<file path="src/rtl/bus16_pkg.sv">
// Shared definitions for the 16-bit register bus initiator.
// Data width, FSM encodings and write/read command encoding.
package bus16_pkg;

  localparam int BUS_DATA_W = 16;

  localparam logic [1:0] ST_IDLE    = 2'd0;
  localparam logic [1:0] ST_ISSUE   = 2'd1;
  localparam logic [1:0] ST_WAIT_RD = 2'd2;
  localparam logic [1:0] ST_DONE    = 2'd3;

  localparam logic CMD_WR = 1'b1;
  localparam logic CMD_RD = 1'b0;

  typedef enum logic [1:0] {
    S_IDLE    = ST_IDLE,
    S_ISSUE   = ST_ISSUE,
    S_WAIT_RD = ST_WAIT_RD,
    S_DONE    = ST_DONE
  } state_t;

endpackage

</file>
<file path="src/rtl/bus16_master_if.sv">
// Command/response and register-bus signals of the bus16 initiator.
// master: the initiator's view; slave: the command source and bus slaves.
interface bus16_master_if #(
  parameter int AW = 8
);
  import bus16_pkg::*;

  logic                  i_Cmd_DV;
  logic                  i_Cmd_Wr_Rd_n;
  logic [AW-1:0]         i_Cmd_Addr8;
  logic [BUS_DATA_W-1:0] i_Cmd_Wr_Data;
  logic                  o_Cmd_Ready;
  logic                  o_Rsp_DV;
  logic [BUS_DATA_W-1:0] o_Rsp_Rd_Data;
  logic                  o_Rsp_Timeout;
  logic                  o_Bus_CS;
  logic                  o_Bus_Wr_Rd_n;
  logic [AW-1:0]         o_Bus_Addr8;
  logic [BUS_DATA_W-1:0] o_Bus_Wr_Data;
  logic [BUS_DATA_W-1:0] i_Bus_Rd_Data;
  logic                  i_Bus_Rd_DV;

  modport master (
    input  i_Cmd_DV,
    input  i_Cmd_Wr_Rd_n,
    input  i_Cmd_Addr8,
    input  i_Cmd_Wr_Data,
    output o_Cmd_Ready,
    output o_Rsp_DV,
    output o_Rsp_Rd_Data,
    output o_Rsp_Timeout,
    output o_Bus_CS,
    output o_Bus_Wr_Rd_n,
    output o_Bus_Addr8,
    output o_Bus_Wr_Data,
    input  i_Bus_Rd_Data,
    input  i_Bus_Rd_DV
  );

  modport slave (
    output i_Cmd_DV,
    output i_Cmd_Wr_Rd_n,
    output i_Cmd_Addr8,
    output i_Cmd_Wr_Data,
    input  o_Cmd_Ready,
    input  o_Rsp_DV,
    input  o_Rsp_Rd_Data,
    input  o_Rsp_Timeout,
    input  o_Bus_CS,
    input  o_Bus_Wr_Rd_n,
    input  o_Bus_Addr8,
    input  o_Bus_Wr_Data,
    output i_Bus_Rd_Data,
    output i_Bus_Rd_DV
  );

endinterface

</file>
<file path="src/rtl/bus16_master.sv">
// Single-outstanding initiator for the 16-bit register bus.
// Issues one CS pulse per command and reports read timeouts.
module bus16_master
  import bus16_pkg::*;
#(
  parameter int ADDR_WIDTH     = 8,
  parameter int TIMEOUT_CYCLES = 15
) (
  input  logic            i_Bus_Clk,
  input  logic            i_Bus_Rst_L,
  bus16_master_if.master  bus
);

  localparam int TW = $clog2(TIMEOUT_CYCLES + 1);
  localparam logic [TW-1:0] TERM = TW'(TIMEOUT_CYCLES - 1);

  state_t r_state;
  state_t w_nxt;

  logic w_accept;
  logic w_wr_done;
  logic w_rd_hit;
  logic w_to_hit;

  logic                  r_cs;
  logic                  r_wr;
  logic [ADDR_WIDTH-1:0] r_addr;
  logic [BUS_DATA_W-1:0] r_wdata;
  logic [BUS_DATA_W-1:0] r_rdata;
  logic                  r_rsp_dv;
  logic                  r_timeout;
  logic [TW-1:0]         r_timer;

  always_ff @(posedge i_Bus_Clk or negedge i_Bus_Rst_L) begin
    if (!i_Bus_Rst_L) begin
      r_state <= S_IDLE;
    end else begin
      r_state <= w_nxt;
    end
  end

  always_comb begin
    w_nxt     = r_state;
    w_accept  = 1'b0;
    w_wr_done = 1'b0;
    w_rd_hit  = 1'b0;
    w_to_hit  = 1'b0;
    unique case (r_state)
      S_IDLE: begin
        if (bus.i_Cmd_DV) begin
          w_accept = 1'b1;
          w_nxt    = S_ISSUE;
        end
      end
      S_ISSUE: begin
        if (r_wr == CMD_WR) begin
          w_wr_done = 1'b1;
          w_nxt     = S_DONE;
        end else begin
          w_nxt = S_WAIT_RD;
        end
      end
      S_WAIT_RD: begin
        // Data arriving on the terminal cycle beats the timeout.
        if (bus.i_Bus_Rd_DV) begin
          w_rd_hit = 1'b1;
          w_nxt    = S_DONE;
        end else if (r_timer == TERM) begin
          w_to_hit = 1'b1;
          w_nxt    = S_DONE;
        end
      end
      S_DONE: begin
        w_nxt = S_IDLE;
      end
      default: begin
        w_nxt = S_IDLE;
      end
    endcase
  end

  always_ff @(posedge i_Bus_Clk or negedge i_Bus_Rst_L) begin
    if (!i_Bus_Rst_L) begin
      r_cs      <= 1'b0;
      r_wr      <= 1'b0;
      r_addr    <= '0;
      r_wdata   <= '0;
      r_rdata   <= '0;
      r_rsp_dv  <= 1'b0;
      r_timeout <= 1'b0;
      r_timer   <= '0;
    end else begin
      r_cs     <= w_accept;
      r_rsp_dv <= w_wr_done | w_rd_hit | w_to_hit;
      if (w_accept) begin
        r_wr    <= bus.i_Cmd_Wr_Rd_n;
        r_addr  <= bus.i_Cmd_Addr8;
        r_wdata <= bus.i_Cmd_Wr_Data;
      end
      if (r_state == S_ISSUE) begin
        r_timer <= '0;
      end else if (r_state == S_WAIT_RD && r_timer != TERM) begin
        r_timer <= r_timer + TW'(1);
      end
      unique case (1'b1)
        w_wr_done: begin
          r_rdata   <= '0;
          r_timeout <= 1'b0;
        end
        w_rd_hit: begin
          r_rdata   <= bus.i_Bus_Rd_Data;
          r_timeout <= 1'b0;
        end
        w_to_hit: begin
          r_rdata   <= '0;
          r_timeout <= 1'b1;
        end
        default: begin
        end
      endcase
    end
  end

  assign bus.o_Cmd_Ready   = (r_state == S_IDLE);
  assign bus.o_Rsp_DV      = r_rsp_dv;
  assign bus.o_Rsp_Rd_Data = r_rdata;
  assign bus.o_Rsp_Timeout = r_timeout;
  assign bus.o_Bus_CS      = r_cs;
  assign bus.o_Bus_Wr_Rd_n = r_wr;
  assign bus.o_Bus_Addr8   = r_addr;
  assign bus.o_Bus_Wr_Data = r_wdata;

endmodule

</file>
<file path="src/flat_wrapper.sv">
// flat-port wrapper written by rule: the top's interface ports become plain ports
module bus16_master_flat import bus16_pkg::*;
#(
  parameter int ADDR_WIDTH     = 8,
  parameter int TIMEOUT_CYCLES = 15
)
  (i_Bus_Clk, i_Bus_Rst_L, bus_i_Cmd_DV, bus_i_Cmd_Wr_Rd_n, bus_i_Cmd_Addr8, bus_i_Cmd_Wr_Data, bus_o_Cmd_Ready, bus_o_Rsp_DV, bus_o_Rsp_Rd_Data, bus_o_Rsp_Timeout, bus_o_Bus_CS, bus_o_Bus_Wr_Rd_n, bus_o_Bus_Addr8, bus_o_Bus_Wr_Data, bus_i_Bus_Rd_Data, bus_i_Bus_Rd_DV);
  bus16_master_if #(.AW(8)) bus_i ();
  input  logic i_Bus_Clk;
  input  logic i_Bus_Rst_L;
  input wire logic [$bits(bus_i.i_Cmd_DV)-1:0] bus_i_Cmd_DV;
  input wire logic [$bits(bus_i.i_Cmd_Wr_Rd_n)-1:0] bus_i_Cmd_Wr_Rd_n;
  input wire logic [$bits(bus_i.i_Cmd_Addr8)-1:0] bus_i_Cmd_Addr8;
  input wire logic [$bits(bus_i.i_Cmd_Wr_Data)-1:0] bus_i_Cmd_Wr_Data;
  output wire logic [$bits(bus_i.o_Cmd_Ready)-1:0] bus_o_Cmd_Ready;
  output wire logic [$bits(bus_i.o_Rsp_DV)-1:0] bus_o_Rsp_DV;
  output wire logic [$bits(bus_i.o_Rsp_Rd_Data)-1:0] bus_o_Rsp_Rd_Data;
  output wire logic [$bits(bus_i.o_Rsp_Timeout)-1:0] bus_o_Rsp_Timeout;
  output wire logic [$bits(bus_i.o_Bus_CS)-1:0] bus_o_Bus_CS;
  output wire logic [$bits(bus_i.o_Bus_Wr_Rd_n)-1:0] bus_o_Bus_Wr_Rd_n;
  output wire logic [$bits(bus_i.o_Bus_Addr8)-1:0] bus_o_Bus_Addr8;
  output wire logic [$bits(bus_i.o_Bus_Wr_Data)-1:0] bus_o_Bus_Wr_Data;
  input wire logic [$bits(bus_i.i_Bus_Rd_Data)-1:0] bus_i_Bus_Rd_Data;
  input wire logic [$bits(bus_i.i_Bus_Rd_DV)-1:0] bus_i_Bus_Rd_DV;
  assign bus_i.i_Cmd_DV = bus_i_Cmd_DV;
  assign bus_i.i_Cmd_Wr_Rd_n = bus_i_Cmd_Wr_Rd_n;
  assign bus_i.i_Cmd_Addr8 = bus_i_Cmd_Addr8;
  assign bus_i.i_Cmd_Wr_Data = bus_i_Cmd_Wr_Data;
  assign bus_o_Cmd_Ready = bus_i.o_Cmd_Ready;
  assign bus_o_Rsp_DV = bus_i.o_Rsp_DV;
  assign bus_o_Rsp_Rd_Data = bus_i.o_Rsp_Rd_Data;
  assign bus_o_Rsp_Timeout = bus_i.o_Rsp_Timeout;
  assign bus_o_Bus_CS = bus_i.o_Bus_CS;
  assign bus_o_Bus_Wr_Rd_n = bus_i.o_Bus_Wr_Rd_n;
  assign bus_o_Bus_Addr8 = bus_i.o_Bus_Addr8;
  assign bus_o_Bus_Wr_Data = bus_i.o_Bus_Wr_Data;
  assign bus_i.i_Bus_Rd_Data = bus_i_Bus_Rd_Data;
  assign bus_i.i_Bus_Rd_DV = bus_i_Bus_Rd_DV;
  bus16_master #(.ADDR_WIDTH(ADDR_WIDTH), .TIMEOUT_CYCLES(TIMEOUT_CYCLES)) u_core (.i_Bus_Clk(i_Bus_Clk), .i_Bus_Rst_L(i_Bus_Rst_L), .bus(bus_i));
endmodule
</file>
<file path="config.mk">
export PLATFORM = asap7
export DESIGN_NAME = bus16_master_flat
export DESIGN_NICKNAME = d
export VERILOG_FILES = /design/src/rtl/bus16_pkg.sv /design/src/rtl/bus16_master_if.sv /design/src/rtl/bus16_master.sv /design/src/flat_wrapper.sv
export SDC_FILE = /design/constraint.sdc
export NUM_CORES = 1
export LEC_CHECK = 0
export ABC_AREA = 1
export BUFFER_PORTS_ARGS = -buffer_cell BUFx2_ASAP7_75t_R
export CAP_MARGIN = 15
export CORE_AREA = 1 1 9.3 9.5
export CORNER = BC
export DETAILED_ROUTE_END_ITERATION = 8
export DIE_AREA = 0 0 10.3 10.5
export PLACE_DENSITY_LB_ADDON = 0.08
export SLEW_MARGIN = 0
export SYNTH_ARGS = -nofsm -noshare
export SYNTH_HDL_FRONTEND = slang
export SYNTH_SLANG_ARGS = --single-unit
</file>
<file path="constraint.sdc">
# times in ps, capacitances in fF
create_clock -name i_Bus_Clk -period 185 [get_ports i_Bus_Clk]
set_input_delay 27.75 -clock i_Bus_Clk [delete_from_list [all_inputs] [get_ports i_Bus_Clk]]
set_output_delay 27.75 -clock i_Bus_Clk [all_outputs]
set_load 3 [all_outputs]
</file>
; ---- Word level (Yosys, flattened, before mapping)
; Cells that the tools add are included.
[classes]
n_addsub = 1
eq_ne = 7
mux = 18
bitwise = 2
reduce_logical = 8
[ops]
columns = operator, n
row1 = 16-bit one-hot mux with 2 select lines, 1
row2 = 1-bit 2-to-1 mux, 10
row3 = 4-bit 2-to-1 mux, 2
row4 = 2-bit one-hot mux with 4 select lines, 1
row5 = 2-bit 2-to-1 mux, 3
row6 = 2-bit nonzero test, 3
row7 = "4-bit by 1-bit adder with 4-bit output, second input constant", 1
row8 = "2-bit == test, second input constant", 2
row9 = "4-bit == test, second input constant", 1
row10 = "4-bit inequality test, second input constant", 1
row11 = 2-bit OR reduction, 2
row12 = "3-bit by 2-bit inequality test with 1-bit output, second input constant", 1
row13 = "2-bit by 1-bit == test with 1-bit output, second input constant", 1
row14 = 2-bit zero test, 1
row15 = "2-bit inequality test, second input constant", 1
row16 = 1-bit bitwise OR, 2
row17 = 1-bit one-hot mux with 2 select lines, 1
row18 = 2-bit AND reduction, 1
row19 = 1-bit logical AND, 1
[totals]
reg_bits = 50
word_cells = 45

; ---- Logic depth before layout (Yosys ltp)
[depth]
word_depth = 6
depth_mapped = 7
mapped_depth_nobuf = 6

; ---- Worst setup path after synthesis
; OpenSTA, ideal clock, no wires.
[synth_path]
path_type = flip-flop to flip-flop
startpoint = register u_core.r_timer[1]
endpoint = register u_core.r_rdata[10] (netlist: u_core.bus.o_Rsp_Rd_Data[10])
arrival_ps = 162.5
t_required_ps = 169.7
slack_ps = 7.2
stages_incl_launch_ff = 8
n_path_buf = 1
path_cell_list = DFFASRHQNx1 INVx1 NAND2x1 NOR2x1 NAND2x2 NAND2x2 BUFx12f OAI21x1
[synth_via]
elab_chain_len = 6
[synth_rtl]
columns = item, line_no
row1 = start: declaration, bus16_master.sv:32  ; logic [TW-1:0] r_timer;
row2 = start signal: assignment, bus16_master.sv:103  ; r_timer <= r_timer + TW'(1);
row3 = 4-bit == test *, bus16_master.sv:68  ; end else if (r_timer == TERM) begin
row4 = 1-bit 2-to-1 mux *, bus16_master.sv:68
row5 = 1-bit 2-to-1 mux *, bus16_master.sv:65  ; if (bus.i_Bus_Rd_DV) begin
row6 = 1-bit 2-to-1 mux *, bus16_master.sv:48  ; unique case (r_state)
row7 = 2-bit OR reduction (no source line) *, -
row8 = 16-bit one-hot mux with 2 select lines or 2-bit nonzero test (tied branches), -
row9 = end signal: assignment, bus16_master.sv:111  ; r_rdata <= bus.i_Bus_Rd_Data;
row10 = end: declaration, bus16_master.sv:29  ; logic [BUS_DATA_W-1:0] r_rdata;
; Mark *: on every way between the ends. The rest lies on a longest branch, timed or not.
; A chain may end at the register's enable or synchronous reset.

; ---- Final worst setup path
[layout_path]
startpoint = register u_core.r_state[1]
endpoint = register u_core.r_rdata[5] (netlist: u_core.bus.o_Rsp_Rd_Data[5])
[layout_via]
elab_chain_len = 4
[layout_rtl]
columns = item, line_no
row1 = start: declaration, bus16_master.sv:17  ; state_t r_state;
row2 = start signal: assignment, bus16_master.sv:38  ; r_state <= w_nxt;
row3 = 2-bit == test or 2-bit by 1-bit == test with 1-bit output (tied branches), bus16_master.sv:48
row4 = 1-bit 2-to-1 mux, bus16_master.sv:48
row5 = 2-bit OR reduction (no source line), -
row6 = 16-bit one-hot mux with 2 select lines or 2-bit nonzero test (tied branches), -
; Several ways; a longest one is shown, not always the timed one.

==> impl_metrics.json <==
{
  "r2r_end": "u_core.bus.o_Rsp_Rd_Data[5]$_DFFE_PN0P_",
  "tns_ps": 0,
  "r2r_slack_ps": 11,
  "synth-xor-area-share": 0.00949,
  "drtPass1Iterations": 3,
  "drive_gt1_frac": 0.379,
  "grt_pass1_wl_um": 1080,
  "netlist.area_leader.share": 0.561,
  "cts_root_buf": "BUFx2",
  "syn2layout_area_growth_pct": 41.5,
  "path_class": "flip-flop to flip-flop",
  "min_period_ps": 174,
  "synth_cells": 230,
  "drtIter0Drc": 45,
  "hpwl_um": 474,
  "grt.total_usage": 0.0755,
  "combinationalPowerShare": 0.519,
  "tightest_slew_ps": 79.0,
  "yosys.area_share.simple": 0.177,
  "p_leak_nw": 20.8,
  "overflow": 0,
  "gp_congestion": 0.522,
  "die_x_um": 10.3,
  "synth-seq-cells": 50,
  "critPathBufInv": 1,
  "crit_chain": "INVx2 > NAND2x2 > NOR2x1 > NAND2x2 > NAND2x2 > OAI21x1",
  "hold_viol": 0,
  "yosys_warnings": 1,
  "synth_comb_area_leader": "simple AND/OR/NAND/NOR gates",
  "via_per_inst": 5.18,
  "grt_pass1_vias": 2515,
  "critPathRequiredTime_ps": 212,
  "powerDensity_mw_per_mm2": 41300,
  "cp-end-kind": "flip-flop",
  "busiest_layer": "M2",
  "netSwitchingPower_mw": 0.835,
  "synth.distinct_cells": 20,
  "synth_compound_area_frac": 0.153,
  "clk_pin_slew_worst_paths_ps": 32,
  "critPathMaxStageDelay_ps": 53,
  "die_height_um": 10.5,
  "tritoncts": "done",
  "final_nets": 461,
  "yosysMostFrequentCell": "INVx1",
  "startpoint": "u_core.r_state[1]$_DFFE_PN0P_",
  "ys_seq_area_frac": 0.561,
  "fin_util": 0.692,
  "p_seq_frac": 0.391,
  "drv_slew": 0,
  "diodes": 0,
  "ir_drop_v": 0.00833,
  "rsz0062_at_grt": "false",
  "path_common_cell": "NAND2x2",
  "synth.top_cells.by_count": "INVx1 (51), DFFASRHQNx1 (50), NOR2x1 (32)",
  "synth_top_cell_by_area": "DFFASRHQNx1",
  "clock_power_share": 0.090,
  "synth-async-reset-ratio": 1.00,
  "grtUsagem4": 0.0276,
  "fp.coreArea_um2": 69.2,
  "die_area_um2": 108,
  "run_status": "finished clean",
  "finalNonFillerCells": 479,
  "r2r_cells": 6,
  "relSlewSlack": 0.753,
  "slowest_stage": "DFFASRHQNx1",
  "pin_count": 90,
  "path_max_fanout": 9,
  "clock_sinks": 50,
  "start_kind": "flip-flop",
  "grt_util_m2": 0.155,
  "cp_top_family": "simple AND/OR/NAND/NOR gates",
  "drc": 0,
  "start_util": 0.489,
  "vias": 2480,
  "insertion_delay_ps": 41,
  "clock_path_buffers": 2,
  "drtAntennaViolNets": 0,
  "htree_levels": 2,
  "cp_data_arrival_time_ps": 202,
  "synth-adder-area-share": 0,
  "hold_class": "primary input to asynchronous set/reset pin",
  "wl_per_cell_um": 1.30,
  "rows": 31,
  "reg2reg_from": "u_core.r_state[1]$_DFFE_PN0P_",
  "p_int_mw": 1.14,
  "finalWirelength_um": 621,
  "grt_max_degree": 39,
  "switching_share": 0.423,
  "port_buffers": 89,
  "dp_cells": 427,
  "grt_use_m3": 0.152,
  "setup_viol": 0,
  "synthTopCellsByArea": "DFFASRHQNx1 (56%), NOR2x1 (8.3%), OAI21x1 (7.6%)",
  "syn_avg_cell_area_um2": 0.147,
  "fin_crit_sh": 0.942,
  "maxCapViolCount": 0,
  "fmax_mhz": 5740,
  "synth-main-ff-cell": "DFFASRHQNx1",
  "finalClockSkew_ps": 3.79,
  "synth.cell_area_um2": 33.8,
  "numCtsBuffers": 5
}
==> worst max-delay path by stage <==
stage	to	cells past startpoint	slack [ps]
global placement	u_core.bus.o_Rsp_Rd_Data[11]$_DFFE_PN0P_	6	7
finish	u_core.bus.o_Rsp_Rd_Data[5]$_DFFE_PN0P_	6	11
floorplan	u_core.bus.o_Rsp_Rd_Data[10]$_DFFE_PN0P_	7	7
global route	bus_o_Cmd_Ready	4	3
detailed placement	u_core.bus.o_Rsp_Rd_Data[7]$_DFFE_PN0P_	6	5
CTS	u_core.bus.o_Rsp_Rd_Data[12]$_DFFE_PN0P_	6	1
==> stage by stage <==
stage / hold slack (ps) / power (mW) / cell area [um^2] / setup slack [ps]
2_1_floorplan: 10.8 / 1.54 / 35.9 / 7.19
3_3_place_gp: 38.0 / 1.77 / 43.9 / 7.20
3_5_place_dp: 38.2 / 1.79 / 43.9 / 4.67
4_1_cts: 2.45 / 1.98 / 47.6 / 1.07
5_1_grt: 1.14 / 2.05 / 47.8 / 2.61
6_report: 0.677 / 1.97 / 47.8 / 10.7
==> power groups by stage <==
stage | combinational, mW | clock [mW] | sequential (mW)
finish | 1.02 | 0.177 | 0.771
floorplan | 0.766 | 0 | 0.773
global placement | 0.990 | 0 | 0.785
CTS | 1.02 | 0.182 | 0.776
global route | 1.08 | 0.191 | 0.786
detailed placement | 0.999 | 0 | 0.788
==> final cells by class <==
| class | count | area [um^2] |
|---|---|---|
| fillers | 404 | 21.3 |
| multi-input cells | 118 | 11.6 |
| clock inverters | 1 | 0.0729 |
| flip-flops and latches | 50 | 19.0 |
| clock buffers | 7 | 0.510 |
| inverters | 52 | 2.29 |
| tie cells | 50 | 2.19 |
| repair buffers | 139 | 10.4 |
| well taps | 62 | 1.81 |
==> layout by cell type, fill, tap and decap left out, drive strengths merged <==
master     count
AND3           1
AO21          26
AOI21          2
BUF          146
DFFASRHQN     50
INV           53
NAND2         28
NOR2          34
NOR3           1
OA21           1
OAI21         22
OR2            1
TIEHI         50
XOR2           2
==> registers in the layout (all words and copies together), names as in the netlist <==
signal	count
u_core.r_timer	4
u_core.bus.o_Rsp_DV	1
u_core.bus.o_Bus_Wr_Data	16
u_core.bus.o_Bus_CS	1
u_core.r_state	2
u_core.bus.o_Rsp_Rd_Data	16
u_core.bus.o_Bus_Addr8	8
u_core.bus.o_Rsp_Timeout	1
u_core.bus.o_Bus_Wr_Rd_n	1
==> layer usage <==
metal / vias up / wire length (um)
M4: 60 / 52
M2: 1281 / 223
M3: 135 / 296
M6: 0 / 0
M7: - / 0
M5: 2 / 48
M1: 1002 / -
==> logic make-up after synthesis <==
| group | after synthesis |
|---|---|
| XOR/XNOR | 2 |
| AO/OA/AOI/OAI | 51 |
| other | 1 |
| flip-flops | 50 |
| buffers and inverters | 62 |
| AND/OR/NAND/NOR | 64 |
==> repair_timing <==
action	in CTS	in global routing
endpoints found under the hold margin	64	0
setup buffers	0	1
gates resized for setup	0	1
gates cloned	0	1
setup endpoints to repair	2	15
hold buffers	42	0
pin swaps	1	0
No activity file was read; power rests on OpenSTA's default activity.
